This run uses the IHP SG13G2 PDK with a modified .lib file. The gates' delay, capacitance and power values were changed, so the results differ from those of the original IHP SG13G2. The other PDK files (.lef, .gds, wire RC) are unchanged.

## src/rtl/lstm_cell_update.sv

```systemverilog
// LSTM cell update stage: hard activations, cell-state update and hidden-state output in a 3-stage valid/ready pipeline.
// Define LSTM_CELL_CLIP_EN to clamp the stored cell state to [-CELL_CLIP, +CELL_CLIP].
module lstm_cell_update #(
    parameter int DATA_WIDTH  = 16,
    parameter int FRACT_WIDTH = 8,
    parameter int CELL_CLIP   = 1024
) (
    input  logic                         clk,
    input  logic                         rst_n,
    input  logic                         in_valid,
    output logic                         in_ready,
    input  logic                         seq_start,
    input  logic signed [DATA_WIDTH-1:0] i_pre,
    input  logic signed [DATA_WIDTH-1:0] f_pre,
    input  logic signed [DATA_WIDTH-1:0] g_pre,
    input  logic signed [DATA_WIDTH-1:0] o_pre,
    output logic                         out_valid,
    input  logic                         out_ready,
    output logic signed [DATA_WIDTH-1:0] h_out,
    output logic signed [DATA_WIDTH-1:0] c_out
);

    localparam int DW = DATA_WIDTH;
    localparam int PW = 2 * DATA_WIDTH + 1;

    localparam logic signed [DW-1:0] ONE     = DW'(1) <<< FRACT_WIDTH;
    localparam logic signed [DW-1:0] NEG_ONE = -ONE;
    localparam logic signed [DW-1:0] HALF    = DW'(1) <<< (FRACT_WIDTH - 1);
    localparam logic signed [PW-1:0] SAT_MAX = (PW'(1) <<< (DW - 1)) - PW'(1);
    localparam logic signed [PW-1:0] SAT_MIN = ~SAT_MAX;
    localparam logic signed [DW-1:0] CLIP_HI = DW'(CELL_CLIP);
    localparam logic signed [DW-1:0] CLIP_LO = -CLIP_HI;
`ifdef LSTM_CELL_CLIP_EN
    localparam bit CLIP_EN = 1'b1;
`else
    localparam bit CLIP_EN = 1'b0;
`endif

    // x>>>2 plus one half cannot overflow DW bits, so the clamp works in-width.
    function automatic logic signed [DW-1:0] hard_sig(input logic signed [DW-1:0] x);
        logic signed [DW-1:0] t;
        t = (x >>> 2) + HALF;
        if (t < 0)
            return '0;
        else if (t > ONE)
            return ONE;
        else
            return t;
    endfunction

    function automatic logic signed [DW-1:0] hard_tanh(input logic signed [DW-1:0] x);
        if (x < NEG_ONE)
            return NEG_ONE;
        else if (x > ONE)
            return ONE;
        else
            return x;
    endfunction

    logic                 adv;
    logic                 v1_q, ss1_q, v2_q, out_valid_q;
    logic signed [DW-1:0] i1_q, f1_q, g1_q, o1_q;
    logic signed [DW-1:0] c_state_q, c2_q, o2_q, h_q, c_q;

    assign adv       = ~out_valid_q | out_ready;
    assign in_ready  = adv;
    assign out_valid = out_valid_q;
    assign h_out     = h_q;
    assign c_out     = c_q;

    // Stage 1: registered activations.
    always_ff @(posedge clk or negedge rst_n) begin
        if (!rst_n) begin
            v1_q  <= 1'b0;
            ss1_q <= 1'b0;
            i1_q  <= '0;
            f1_q  <= '0;
            g1_q  <= '0;
            o1_q  <= '0;
        end else if (adv) begin
            // NOTE: sequential state uses non-blocking assignments so every register samples pre-edge values.
            v1_q <= in_valid;
            if (in_valid) begin
                ss1_q <= seq_start;
                i1_q  <= hard_sig(i_pre);
                f1_q  <= hard_sig(f_pre);
                g1_q  <= hard_tanh(g_pre);
                o1_q  <= hard_sig(o_pre);
            end
        end
    end

    logic signed [DW-1:0]   cp, c_sat, c_new_d, h_d;
    logic signed [2*DW-1:0] fc_prod, ig_prod, h_prod;
    logic signed [PW-1:0]   c_sum, c_shift;

    always_comb begin
        // NOTE: every combinational output is assigned on all paths, so no latch is inferred.
        cp      = ss1_q ? '0 : c_state_q;
        fc_prod = (2*DW)'(f1_q) * (2*DW)'(cp);
        ig_prod = (2*DW)'(i1_q) * (2*DW)'(g1_q);
        c_sum   = PW'(fc_prod) + PW'(ig_prod);
        c_shift = c_sum >>> FRACT_WIDTH;
        if (c_shift > SAT_MAX)
            c_sat = SAT_MAX[DW-1:0];
        else if (c_shift < SAT_MIN)
            c_sat = SAT_MIN[DW-1:0];
        else
            c_sat = c_shift[DW-1:0];
        c_new_d = c_sat;
        if (CLIP_EN && (c_sat > CLIP_HI))
            c_new_d = CLIP_HI;
        else if (CLIP_EN && (c_sat < CLIP_LO))
            c_new_d = CLIP_LO;
        h_prod = (2*DW)'(o2_q) * (2*DW)'(hard_tanh(c2_q));
        h_d    = DW'(h_prod >>> FRACT_WIDTH);
    end

    // Stage 2: cell update; c_state closes its feedback loop within one cycle.
    always_ff @(posedge clk or negedge rst_n) begin
        if (!rst_n) begin
            v2_q      <= 1'b0;
            c2_q      <= '0;
            o2_q      <= '0;
            c_state_q <= '0;
        end else if (adv) begin
            v2_q <= v1_q;
            if (v1_q) begin
                c2_q      <= c_new_d;
                o2_q      <= o1_q;
                c_state_q <= c_new_d;
            end
        end
    end

    // Stage 3: output registers, held while the consumer stalls.
    always_ff @(posedge clk or negedge rst_n) begin
        if (!rst_n) begin
            out_valid_q <= 1'b0;
            h_q         <= '0;
            c_q         <= '0;
        end else if (adv) begin
            out_valid_q <= v2_q;
            if (v2_q) begin
                h_q <= h_d;
                c_q <= c2_q;
            end
        end
    end

endmodule

```

## config.mk

```make
export PLATFORM = ihp-sg13g2
export DESIGN_NAME = lstm_cell_update
export DESIGN_NICKNAME = d
export VERILOG_FILES = /design/src/rtl/lstm_cell_update.sv
export SDC_FILE = /design/constraint.sdc
export NUM_CORES = 2
export LEC_CHECK = 0
export BUFFER_PORTS_ARGS = -buffer_cell sg13g2_buf_2
export CORE_ASPECT_RATIO = 1.75
export CORE_MARGIN = 20
export CORE_UTILIZATION = 55
export DETAILED_ROUTE_END_ITERATION = 16
export LIB_FILES = /design/modified/sg13g2_stdcell_typ_1p20V_25C.lib
export PLACE_DENSITY = 0.75
export SETUP_SLACK_MARGIN = 0.02
export SKIP_CTS_REPAIR_TIMING = 1
export SYNTH_ARGS = -nofsm -noshare
export SYNTH_HDL_FRONTEND = slang
export SYNTH_SLANG_ARGS = --single-unit
```

## constraint.sdc

```tcl
create_clock -name clk -period 6.09 [get_ports clk]
set_clock_uncertainty 0.15 [all_clocks]
set_input_delay 0.9135 -clock clk [delete_from_list [all_inputs] [get_ports clk]]
set_output_delay 0.9135 -clock clk [all_outputs]
set_load 0.1 [all_outputs]
```

## ihp-sg13g2_excerpts/config.mk

```make
# Excerpt of ihp-sg13g2/config.mk
# The design's config.mk overrides what is set with ?=.
export DONT_USE_CELLS += \
sg13g2_lgcp_1 \
sg13g2_sighold \
sg13g2_slgcp_1 \
sg13g2_dfrbp_2
export MIN_ROUTING_LAYER    ?= Metal2
export MAX_ROUTING_LAYER    ?= Metal5
```

## ihp-sg13g2_excerpts/tech.lef

```lef
# Excerpt of ihp-sg13g2/lef/sg13g2_tech.lef
LAYER Metal1
  TYPE ROUTING ;
  DIRECTION HORIZONTAL ;
  PITCH 0.42 ;
  WIDTH 0.16 ;
END Metal1
LAYER Metal2
  TYPE ROUTING ;
  DIRECTION VERTICAL ;
  PITCH 0.48 ;
  WIDTH 0.20 ;
END Metal2
LAYER Metal3
  TYPE ROUTING ;
  DIRECTION HORIZONTAL ;
  PITCH 0.42 ;
  WIDTH 0.20 ;
END Metal3
LAYER Metal4
  TYPE ROUTING ;
  DIRECTION VERTICAL ;
  PITCH 0.48 ;
  WIDTH 0.20 ;
END Metal4
LAYER Metal5
  TYPE ROUTING ;
  DIRECTION HORIZONTAL ;
  PITCH 0.42 ;
  WIDTH 0.20 ;
END Metal5
# Excerpt of ihp-sg13g2/lef/sg13g2_stdcell.lef
SITE CoreSite
  CLASS CORE ;
  SIZE 0.48 BY 3.78 ;
END CoreSite
```

## ihp-sg13g2_excerpts/setRC.tcl

```tcl
# Excerpt of ihp-sg13g2/setRC.tcl
# kohm/um and pF/um, for estimates until the routed wires are extracted.
set_layer_rc -layer Metal2 -resistance 2.53519E-03 -capacitance 1.69121E-04
set_layer_rc -layer Metal3 -resistance 1.54329E-03 -capacitance 1.82832E-04
set_layer_rc -layer Metal4 -resistance 6.31424E-04 -capacitance 1.66454E-04
set_layer_rc -layer Metal5 -resistance 6.84051E-04 -capacitance 8.57431E-05
set_wire_rc -signal -resistance 2.07259E-03 -capacitance 1.73072E-04
set_wire_rc -clock -resistance 2.48603E-03 -capacitance 1.44812E-04
```

## ihp-sg13g2_excerpts/modified/cells.lib

```liberty
/* Modified .lib (not the original IHP SG13G2 values) */
/* An excerpt, not the whole library; the values are the modified ones that the flow read. Cells:
   for some kinds of gate, the type with the most total area after synthesis. It also covers part of
   the worst setup path after synthesis. Some of that path's arcs have their delay table, with only
   the index points near the path's slews and loads. Of an arc's conditions, only those that set its
   delay on the path are kept. Further tables are examples, with their first few index points only.
   Other cells, attributes and tables are omitted. */
/* /design/modified/sg13g2_stdcell_typ_1p20V_25C.lib (modified) */
library (sg13g2_stdcell_typ_1p20V_25C) {
  delay_model : table_lookup;
  capacitive_load_unit (1,pf);
  leakage_power_unit : "1pW";
  time_unit : "1ns";
  voltage_unit : "1V";
  nom_voltage : 1.2;
  power_lut_template (POWER_7x7ds1) {
    variable_1 : input_transition_time;
    variable_2 : total_output_net_capacitance;
  }
  lu_table_template (TIMING_DELAY_7x7ds1) {
    variable_1 : input_net_transition;
    variable_2 : total_output_net_capacitance;
  }
  power_lut_template (passive_POWER_7x1ds1) {
    variable_1 : input_transition_time;
  }
  cell (sg13g2_a21oi_1) {
    area : 9.072;
    cell_leakage_power : 145.386;
    pin (Y) {
      direction : "output";
      function : "!((A1*A2)+B1)";
      max_capacitance : 0.3;
    }
    pin (A1) {
      direction : "input";
      capacitance : 0.00298378;
    }
    pin (A2) {
      direction : "input";
      capacitance : 0.003019;
    }
    pin (B1) {
      direction : "input";
      capacitance : 0.00284951;
    }
  }
  cell (sg13g2_a22oi_1) {
    area : 10.8486;
    pin (Y) {
      direction : "output";
      function : "!((A1*A2)+(B1*B2))";
      max_capacitance : 0.3;
      timing () {
        related_pin : "A2";
        timing_sense : negative_unate;
        timing_type : combinational;
        when : "(A1 * B1)";
        cell_rise (TIMING_DELAY_7x7ds1) {
          index_1 ("0.0186, 0.0966");
          index_2 ("0.001, 0.0234, 0.039");
          values ( \
            "0.0945428, 0.295942, 0.433729", \
            "0.140813, 0.347965, 0.486603" \
          );
        }
      }
    }
    pin (A1) {
      direction : "input";
      capacitance : 0.00307257;
    }
    pin (A2) {
      direction : "input";
      capacitance : 0.00306473;
    }
    pin (B1) {
      direction : "input";
      capacitance : 0.00300749;
    }
    pin (B2) {
      direction : "input";
      capacitance : 0.00298524;
    }
  }
  cell (sg13g2_and2_1) {
    area : 9.072;
    cell_leakage_power : 198.158;
    pin (X) {
      direction : "output";
      function : "(A*B)";
      max_capacitance : 0.3;
    }
    pin (A) {
      direction : "input";
      capacitance : 0.00239001;
    }
    pin (B) {
      direction : "input";
      capacitance : 0.00238395;
    }
  }
  cell (sg13g2_and3_1) {
    area : 12.7008;
    pin (X) {
      direction : "output";
      function : "(A*B*C)";
      max_capacitance : 0.3;
      timing () {
        related_pin : "B";
        timing_sense : positive_unate;
        timing_type : combinational;
        cell_rise (TIMING_DELAY_7x7ds1) {
          index_1 ("0.0186, 0.0966, 0.174, 0.3294");
          index_2 ("0.001, 0.0234");
          values ( \
            "0.100096, 0.176318", \
            "0.131079, 0.208029", \
            "0.154082, 0.232713", \
            "0.188392, 0.270167" \
          );
        }
      }
    }
    pin (A) {
      direction : "input";
      capacitance : 0.00238358;
    }
    pin (B) {
      direction : "input";
      capacitance : 0.00236355;
    }
    pin (C) {
      direction : "input";
      capacitance : 0.00237113;
    }
  }
  cell (sg13g2_buf_1) {
    area : 7.2576;
    cell_leakage_power : 167.682;
    pin (X) {
      direction : "output";
      function : "A";
      max_capacitance : 0.3;
    }
    pin (A) {
      direction : "input";
      capacitance : 0.00228602;
    }
  }
  cell (sg13g2_buf_16) {
    area : 45.36;
    pin (X) {
      direction : "output";
      function : "A";
      max_capacitance : 4.8;
      timing () {
        related_pin : "A";
        timing_sense : positive_unate;
        timing_type : combinational;
        cell_rise (TIMING_DELAY_7x7ds1) {
          index_1 ("0.0186, 0.0966, 0.174");
          index_2 ("0.001, 0.3744");
          values ( \
            "0.0598875, 0.139038", \
            "0.100163, 0.18059", \
            "0.126288, 0.208873" \
          );
        }
      }
    }
    pin (A) {
      direction : "input";
      capacitance : 0.0172204;
    }
  }
  cell (sg13g2_dfrbpq_1) {
    area : 48.9888;
    cell_leakage_power : 541.147;
    pin (Q) {
      direction : "output";
      function : "IQ";
      max_capacitance : 0.3;
      timing () {
        related_pin : "CLK";
        timing_sense : non_unate;
        timing_type : rising_edge;
        cell_rise (TIMING_DELAY_7x7ds1) {
          index_1 ("0.0186, 0.0966");
          index_2 ("0.001, 0.0234, 0.039");
          values ( \
            "0.140681, 0.1994, 0.238385", \
            "0.174495, 0.233732, 0.272821" \
          );
        }
      }
    }
    pin (CLK) {
      direction : "input";
      capacitance : 0.0026035;
      internal_power () {
        rise_power (passive_POWER_7x1ds1) {
          index_1 ("0.0186, 0.0966, 0.174");
          values ( \
            "0.00629668, 0.00607648, 0.00609153" \
          );
        }
      }
    }
    pin (D) {
      direction : "input";
      capacitance : 0.00133444;
    }
    pin (RESET_B) {
      direction : "input";
      capacitance : 0.00478146;
    }
    ff (IQ,IQN) {
      clear : "RESET_B'";
      clocked_on : "CLK";
      next_state : "D";
    }
  }
  cell (sg13g2_inv_1) {
    area : 5.4432;
    cell_leakage_power : 69.9336;
    pin (Y) {
      direction : "output";
      function : "!(A)";
      max_capacitance : 0.3;
      timing () {
        related_pin : "A";
        timing_sense : negative_unate;
        timing_type : combinational;
        cell_rise (TIMING_DELAY_7x7ds1) {
          index_1 ("0.0186, 0.0966, 0.174");
          index_2 ("0.001, 0.0234, 0.039");
          values ( \
            "0.0252946, 0.104423, 0.157609", \
            "0.0489951, 0.156676, 0.211981", \
            "0.0608349, 0.198067, 0.259822" \
          );
        }
      }
    }
    pin (A) {
      direction : "input";
      capacitance : 0.00194987;
    }
  }
  cell (sg13g2_mux2_1) {
    area : 18.144;
    cell_leakage_power : 364.582;
    pin (X) {
      direction : "output";
      function : "(!S*A0)+(S*A1)";
      max_capacitance : 0.3;
      timing () {
        related_pin : "S";
        timing_sense : negative_unate;
        timing_type : combinational;
        when : "(A0 * !A1)";
        cell_fall (TIMING_DELAY_7x7ds1) {
          index_1 ("0.0966, 0.174, 0.3294");
          index_2 ("0.001, 0.0234");
          values ( \
            "0.259708, 0.359375", \
            "0.291832, 0.391321", \
            "0.337911, 0.437542" \
          );
        }
      }
    }
    pin (A0) {
      direction : "input";
      capacitance : 0.00266933;
    }
    pin (A1) {
      direction : "input";
      capacitance : 0.00276923;
    }
    pin (S) {
      direction : "input";
      capacitance : 0.0048483;
    }
  }
  cell (sg13g2_nand2_1) {
    area : 7.2576;
    cell_leakage_power : 102.369;
    pin (Y) {
      direction : "output";
      function : "!(A*B)";
      max_capacitance : 0.3;
      timing () {
        related_pin : "A";
        timing_sense : negative_unate;
        timing_type : combinational;
        cell_rise (TIMING_DELAY_7x7ds1) {
          index_1 ("0.0186, 0.0966");
          index_2 ("0.001, 0.0234");
          values ( \
            "0.0272616, 0.104232", \
            "0.0524467, 0.155416" \
          );
        }
      }
      internal_power () {
        related_pin : "B";
        rise_power (POWER_7x7ds1) {
          index_1 ("0.0186, 0.0966, 0.174");
          index_2 ("0.001, 0.0234");
          values ( \
            "0.00140025, 0.00150616", \
            "0.00129074, 0.00140844", \
            "0.00137425, 0.00136417" \
          );
        }
      }
    }
    pin (A) {
      direction : "input";
      capacitance : 0.00199129;
    }
    pin (B) {
      direction : "input";
      capacitance : 0.0020549;
    }
  }
  cell (sg13g2_nor2_1) {
    area : 7.2576;
    cell_leakage_power : 111.117;
    pin (Y) {
      direction : "output";
      function : "!(A+B)";
      max_capacitance : 0.3;
      timing () {
        related_pin : "A";
        timing_sense : negative_unate;
        timing_type : combinational;
        cell_rise (TIMING_DELAY_7x7ds1) {
          index_1 ("0.0186, 0.0966, 0.174");
          index_2 ("0.001, 0.0234, 0.039");
          values ( \
            "0.0494985, 0.204042, 0.309981", \
            "0.0774205, 0.240767, 0.347063", \
            "0.0925922, 0.272811, 0.380463" \
          );
        }
      }
    }
    pin (A) {
      direction : "input";
      capacitance : 0.00234132;
    }
    pin (B) {
      direction : "input";
      capacitance : 0.00224768;
    }
  }
  cell (sg13g2_o21ai_1) {
    area : 9.072;
    cell_leakage_power : 221.62;
    pin (Y) {
      direction : "output";
      function : "!((A1+A2)*B1)";
      max_capacitance : 0.3;
      timing () {
        related_pin : "B1";
        timing_sense : negative_unate;
        timing_type : combinational;
        when : "(!A1 * A2)";
        cell_fall (TIMING_DELAY_7x7ds1) {
          index_1 ("0.0966, 0.174, 0.3294");
          index_2 ("0.001, 0.0234, 0.039");
          values ( \
            "0.0810835, 0.26055, 0.363615", \
            "0.0985233, 0.31388, 0.423936", \
            "0.120836, 0.396115, 0.524995" \
          );
        }
      }
    }
    pin (A1) {
      direction : "input";
      capacitance : 0.00313554;
    }
    pin (A2) {
      direction : "input";
      capacitance : 0.00310676;
    }
    pin (B1) {
      direction : "input";
      capacitance : 0.00298496;
    }
  }
  cell (sg13g2_or2_1) {
    area : 9.072;
    cell_leakage_power : 133.278;
    pin (X) {
      direction : "output";
      function : "(A+B)";
      max_capacitance : 0.3;
      timing () {
        related_pin : "A";
        timing_sense : positive_unate;
        timing_type : combinational;
        cell_rise (TIMING_DELAY_7x7ds1) {
          index_1 ("0.0186, 0.0966, 0.174");
          index_2 ("0.001, 0.0234");
          values ( \
            "0.0518574, 0.112554", \
            "0.086048, 0.147226", \
            "0.108097, 0.170075" \
          );
        }
      }
    }
    pin (A) {
      direction : "input";
      capacitance : 0.00224656;
    }
    pin (B) {
      direction : "input";
      capacitance : 0.00209038;
    }
  }
  cell (sg13g2_xnor2_1) {
    area : 14.5152;
    cell_leakage_power : 202.558;
    pin (Y) {
      direction : "output";
      function : "!(A^B)";
      max_capacitance : 0.3;
      internal_power () {
        related_pin : "B";
        rise_power (POWER_7x7ds1) {
          index_1 ("0.0186, 0.0966, 0.174");
          index_2 ("0.001, 0.0234, 0.039");
          values ( \
            "0.00644327, 0.0064165, 0.00627032", \
            "0.00617015, 0.00629785, 0.00626682", \
            "0.00617467, 0.00630914, 0.0062646" \
          );
        }
      }
    }
    pin (A) {
      direction : "input";
      capacitance : 0.00539692;
    }
    pin (B) {
      direction : "input";
      capacitance : 0.00488478;
    }
  }
  cell (sg13g2_xor2_1) {
    area : 14.5152;
    pin (X) {
      direction : "output";
      function : "(A^B)";
      max_capacitance : 0.3;
      timing () {
        related_pin : "B";
        timing_sense : positive_unate;
        timing_type : combinational;
        when : "!A";
        cell_rise (TIMING_DELAY_7x7ds1) {
          index_1 ("0.0966, 0.174");
          index_2 ("0.001, 0.0234, 0.039");
          values ( \
            "0.143338, 0.319729, 0.44072", \
            "0.172082, 0.348575, 0.469552" \
          );
        }
      }
    }
    pin (A) {
      direction : "input";
      capacitance : 0.00551546;
    }
    pin (B) {
      direction : "input";
      capacitance : 0.00493019;
    }
  }
}
```

# results with the modified .lib
# --- Use of the excerpt's cells after synthesis ---
synth_cells_by_type:
  columns: ["cell_type", "n", "total_area_um2"]
  rows:
  - ["xnor2_1", 468, 6793.1]
  - ["dfrbpq_1", 97, 4751.9]
  - ["nand2_1", 592, 4296.5]
  - ["o21ai_1", 352, 3193.3]
  - ["xor2_1", 189, 2743.4]
  - ["buf_1", 351, 2547.4]
  - ["a21oi_1", 247, 2240.8]
  - ["nor2_1", 305, 2213.6]
  - ["a22oi_1", 137, 1486.3]
  - ["mux2_1", 52, 943.5]
  - ["and2_1", 98, 889.1]
  - ["inv_1", 139, 756.6]
  - ["or2_1", 80, 725.8]
  - ["buf_16", 11, 499.0]
  - ["and3_1", 24, 304.8]
  - ["other types (25)", 786, 9124.6]
  - ["all cells", 3928, 43509.6]

# --- Slew, load and delay along the worst setup path after synthesis ---
# Ideal clock, no wire load.
synth_launch:
  kind: "register -> register"
  launch_clock_arrival_ns: 0.0000
synth_path_arcs:
  columns: ["cell_type", "pins", "edge_in_out", "input_transition_ns", "fanout", "load_pF", "cell_delay_ns", "out_arrival_ns"]
  rows:
  - ["dfrbpq_1", "CLK -> Q", "rise -> rise", 0.0000, 1, 0.0088, 0.1530, 0.1530]
  - ["buf_8", "A -> X", "rise -> rise", 0.0424, 4, 0.0162, 0.0785, 0.2315]
  - ["buf_8", "A -> X", "rise -> rise", 0.0244, 10, 0.0224, 0.0718, 0.3033]
  - ["a22oi_1", "A2 -> Y", "rise -> fall", 0.0267, 1, 0.0029, 0.0920, 0.3953]
  - ["o21ai_1", "A2 -> Y", "fall -> rise", 0.0711, 2, 0.0069, 0.1910, 0.5864]
  - ["xnor2_1", "B -> Y", "rise -> rise", 0.1734, 1, 0.0049, 0.1803, 0.7667]
  - ["xnor2_1", "B -> Y", "rise -> rise", 0.1285, 3, 0.0115, 0.2050, 0.9717]
  - ["xor2_1", "A -> X", "rise -> rise", 0.1844, 3, 0.0135, 0.2838, 1.2555]
  - ["mux2_1", "S -> X", "rise -> fall", 0.2020, 1, 0.0028, 0.3079, 1.5634]
  - ["a221oi_1", "C1 -> Y", "fall -> rise", 0.0537, 2, 0.0081, 0.1957, 1.7592]
  - ["xnor2_1", "A -> Y", "rise -> rise", 0.2699, 1, 0.0049, 0.2112, 1.9704]
  - ["xnor2_1", "B -> Y", "rise -> rise", 0.1317, 3, 0.0106, 0.1989, 2.1693]
  - ["(+15 left out)", null, null, null, null, null, null, null]
  - ["and3_2", "B -> X", "rise -> rise", 0.0398, 1, 0.0088, 0.1465, 4.6647]
  - ["buf_8", "A -> X", "rise -> rise", 0.0458, 5, 0.0131, 0.0790, 4.7437]
  - ["o21ai_1", "A2 -> Y", "rise -> fall", 0.0230, 1, 0.0030, 0.0777, 4.8214]
  - ["a22oi_1", "A2 -> Y", "fall -> rise", 0.0882, 1, 0.0031, 0.1549, 4.9763]
  - ["o21ai_1", "B1 -> Y", "rise -> fall", 0.1120, 1, 0.0029, 0.1002, 5.0764]
  - ["a22oi_1", "B1 -> Y", "fall -> rise", 0.0732, 1, 0.0050, 0.1582, 5.2346]
  - ["xor2_1", "B -> X", "rise -> rise", 0.1365, 2, 0.0047, 0.1876, 5.4222]
  - ["and3_1", "B -> X", "rise -> rise", 0.1059, 1, 0.0088, 0.1607, 5.5829]
  - ["buf_8", "A -> X", "rise -> rise", 0.0568, 6, 0.0339, 0.0935, 5.6764]
  - ["buf_16", "A -> X", "rise -> rise", 0.0341, 10, 0.0328, 0.0747, 5.7511]
  - ["o21ai_1", "A2 -> Y", "rise -> fall", 0.0245, 1, 0.0029, 0.0778, 5.8289]
  - ["a22oi_1", "B2 -> Y", "fall -> rise", 0.0719, 1, 0.0013, 0.1076, 5.9365]
synth_capture:
  arrival_ns: 5.9365
  required_ns: 5.8179
  slack_ns: -0.1186

# results with the modified .lib
==> impl_metrics.tcl <==
set metrics [dict create \
    gp_congestion 0.585 \
    tmin_final_ns 6.91 \
    antenna_violating_nets_post_route 0 \
    cts_root_buf "sg13g2_buf_16" \
    htree_levels 4 \
    leakage_nw 2860 \
    ir_drop_mv 2.34 \
    run_status "finished with violations" \
    slew_violations 0 \
    worstReg2RegStart "i1_q[2]" \
    hpwl_after_detailed_placement_um 88100 \
    drv_cap 0 \
    post-route-cell-area_um2 50000 \
    post-route-period-util_pct 113 \
    critical_path.startpoint_type "register" \
    globalRoute.totalOverflow 0 \
    synth_seq_area_share_pct 10.9 \
    critPathSlowestCell "sg13g2_xor2_1" \
    fmax_mhz 145 \
    clk_latency_ns 0.25 \
    worstHoldStart "c_out[3]" \
    port-buffer-count 96 \
    final-setup-viol-count 16 \
    reg2reg_setup_slack_ns -0.82 \
    worst_slew_pin_slew_ns 0.785 \
    die_area_um2 104000 \
    cp.required_ns 6.05 \
    die_height_um 412 \
    cp_data_arrival_time_ns 6.87 \
    ys.flop_type "sg13g2_dfrbpq_1" \
    post_route_setup_tns_ns -12.24 \
    synthesis.yosys.warnings 1 \
    violated_checks "max-fanout violations, negative setup slack" \
    clockBufferDepth 2 \
    worstSetupStartpoint "i1_q[2]" \
    synthesis.area_um2 43500 \
    hold-path-cell-count 2 \
    hold_path_class "register to register" \
    grt_max_degree 17 \
    tap_cells 0 \
    area_growth_syn_to_layout_pct 14.8 \
    min_delay_worst_endpoint "c_out[3]" \
    drc 0 \
    antenna_cells 0 \
    detailedRoute.firstPassIterationCount 5 \
    cp_common_cell "sg13g2_xnor2_1" \
    max_fanout_violation_count 1 \
    layoutNonFillerInstCount 4779 \
    critical_path.endpoint_type "register" \
    cts_tree "done" \
    final_net_count 4835 \
    post-route-worst-setup-slack_ns -0.822 \
    floorplan.die.width_um 253 \
    dr.first_iter.drc_count 2373 \
    postSynthCellCount 3928 \
    syn_avg_cell_area_um2 11.1 \
    groute.usage.overall_pct 12.7 \
    grt_antenna_before_repair 0 \
    floorplan.core_area_um2 77800 \
    cts.reportedPaths.clkPinSlew_ns 0.03 \
    power.density_nw_per_um2 75.0 \
    grt_pass1_wl_um 160000 \
    floorplan.initialDensity_pct 55.9 \
    synth.distinct_cells 40 \
    rows 97 \
    tritoncts_buffer_count 17 \
    timing.slew.headroom_pct 68.7 \
    placed_cell_area_um2 48000 \
    cp_max_fo 8 \
    worstSetupPathType "register to register" \
    cts.sink_count 97 \
    ff2ff_path_depth 35 \
    final_layout_size_suffix_gt1_share_pct 8.18 \
    vias 28900 \
    viasPerCell 6.05 \
    detail_route.wl_per_cell_um 21.8 \
    placedCellCount 4668 \
    worst_r2r_endpoint "c2_q[0]" \
    grt_setup_unrepaired "yes" \
    io_pins 103 \
    synth_nets 3997 \
    final_report_hold_violation_count 0 \
    number_of_global_route_vias_before_repair 25000 \
    ys_seq_elements 97 \
    detail_route.wirelength_um 104000 \
    worst_path_largest_cell_delay_ns 0.33 \
]
## stage by stage
| stage | utilization, % | setup WS, ns | total power, mW | hold WS (ns) |
|---|---|---|---|---|
| detailed placement | 61.8 | -0.831 | 3.14 | 0.134 |
| finish | 64.2 | -0.822 | 3.75 | 0.140 |
| global route | 64.2 | -1.29 | 4.05 | 0.158 |
| floorplan | - | -0.0964 | 2.46 | 0.118 |
| global placement | 61.7 | -0.622 | 3.08 | 0.129 |
| CTS | 62.9 | -0.859 | 3.69 | 0.143 |
## worst max path at each step
stage / endpoint / slack (ns) / cells after the start
2_1_floorplan: c2_q[3] / -0.1 / 38
3_3_place_gp: c2_q[4] / -0.62 / 37
3_5_place_dp: c2_q[9] / -0.83 / 36
4_1_cts: c2_q[0] / -0.86 / 36
5_1_grt: c2_q[0] / -1.29 / 35
6_report: c2_q[0] / -0.82 / 35
## metal layers
layer	part of all wire (%)	GRT usage, %	wire [um]
Metal3	33	14.6	34000
Metal4	15	2.72	15700
Metal5	0.013	0	14
Metal2	52	36.1	54600
## critical path, delay by kind of cell (launching register included)
family	cells	cell delay [ns]
AO/OA/AOI/OAI	15	2.99
AND/OR/NAND/NOR	5	0.61
buffers and inverters	6	0.79
XOR/XNOR	9	2.01
flip-flops	1	0.22
## cell type report
class / count / area, um2
Clock buffer: 32 / 907
Fill cell: 4431 / 27800
Inverter: 145 / 806
Multi-Input combinational cell: 3199 / 33100
Sequential cell: 97 / 4780
Timing Repair Buffer: 1306 / 10300
## cells in the mapped netlist (31+ instances only)
cell	n	area [um2]
sg13g2_a221oi_1	39	566
sg13g2_and2_1	98	889
sg13g2_nor2_1	305	2210
sg13g2_o21ai_1	352	3190
sg13g2_buf_2	51	463
sg13g2_buf_1	351	2550
sg13g2_nor3_1	64	581
sg13g2_buf_8	43	1010
sg13g2_xnor2_1	468	6790
sg13g2_nand2_1	592	4300
sg13g2_nand4_1	59	642
sg13g2_a21o_1	102	1300
sg13g2_dfrbpq_1	97	4750
sg13g2_a22oi_1	137	1490
sg13g2_nand2b_1	81	735
sg13g2_or2_1	80	726
sg13g2_buf_4	31	450
sg13g2_nand3_1	113	1030
sg13g2_nor2b_1	57	517
sg13g2_inv_1	139	757
sg13g2_mux2_1	52	943
sg13g2_a21oi_1	247	2240
sg13g2_xor2_1	189	2740
sg13g2_nor4_1	36	392
## flip-flops by register name, indices dropped and copies added (netlist names)
register / flops
i1_q: 9
ss1_q: 1
h_out: 15
f1_q: 9
c2_q: 16
out_valid: 1
o2_q: 9
v2_q: 1
g1_q: 10
c_out: 16
v1_q: 1
o1_q: 9
## cell families after synthesis
logic type                after synthesis  synth area share, %
buffers and inverters                 632                 13.3
AOI/OAI and AO/OA                     889                 20.6
xor gates and xnor gates              657                 21.9
DFF                                    97                 10.9
muxes                                  52                 2.17
and+or+nand+nor                      1601                 31.1
## power breakdown
group / internal, mW / switching [mW] / total, mW
logic: 0.748 / 1.75 / 2.50
clock network: 0.293 / 0.235 / 0.530
registers: 0.620 / 0.0933 / 0.713
total: 1.66 / 2.08 / 3.75
## layout by cell type (no fill, tap or decap), types with 23 or more instances in the layout
master | synthesis | layout
sg13g2_buf_1 | 351 | 1030
sg13g2_and2_1 | 98 | 98
sg13g2_a21o_1 | 102 | 102
sg13g2_buf_2 | 51 | 258
sg13g2_o21ai_1 | 352 | 352
sg13g2_nor2b_1 | 57 | 56
sg13g2_and3_1 | 24 | 23
sg13g2_xor2_1 | 189 | 189
sg13g2_a21oi_1 | 247 | 239
sg13g2_nand2b_1 | 81 | 81
sg13g2_nand3_1 | 113 | 113
sg13g2_nor2_1 | 305 | 303
sg13g2_nor4_1 | 36 | 31
sg13g2_nand3b_1 | 23 | 23
sg13g2_mux2_1 | 52 | 49
sg13g2_a22oi_1 | 137 | 137
sg13g2_dfrbpq_1 | 97 | 84
sg13g2_nand2_1 | 592 | 586
sg13g2_or2_1 | 80 | 80
sg13g2_nor3_1 | 64 | 62
sg13g2_inv_1 | 139 | 136
sg13g2_a221oi_1 | 39 | 39
sg13g2_xnor2_1 | 468 | 468
sg13g2_nand4_1 | 59 | 59
Note: power is estimated with default switching activity, not from simulation.
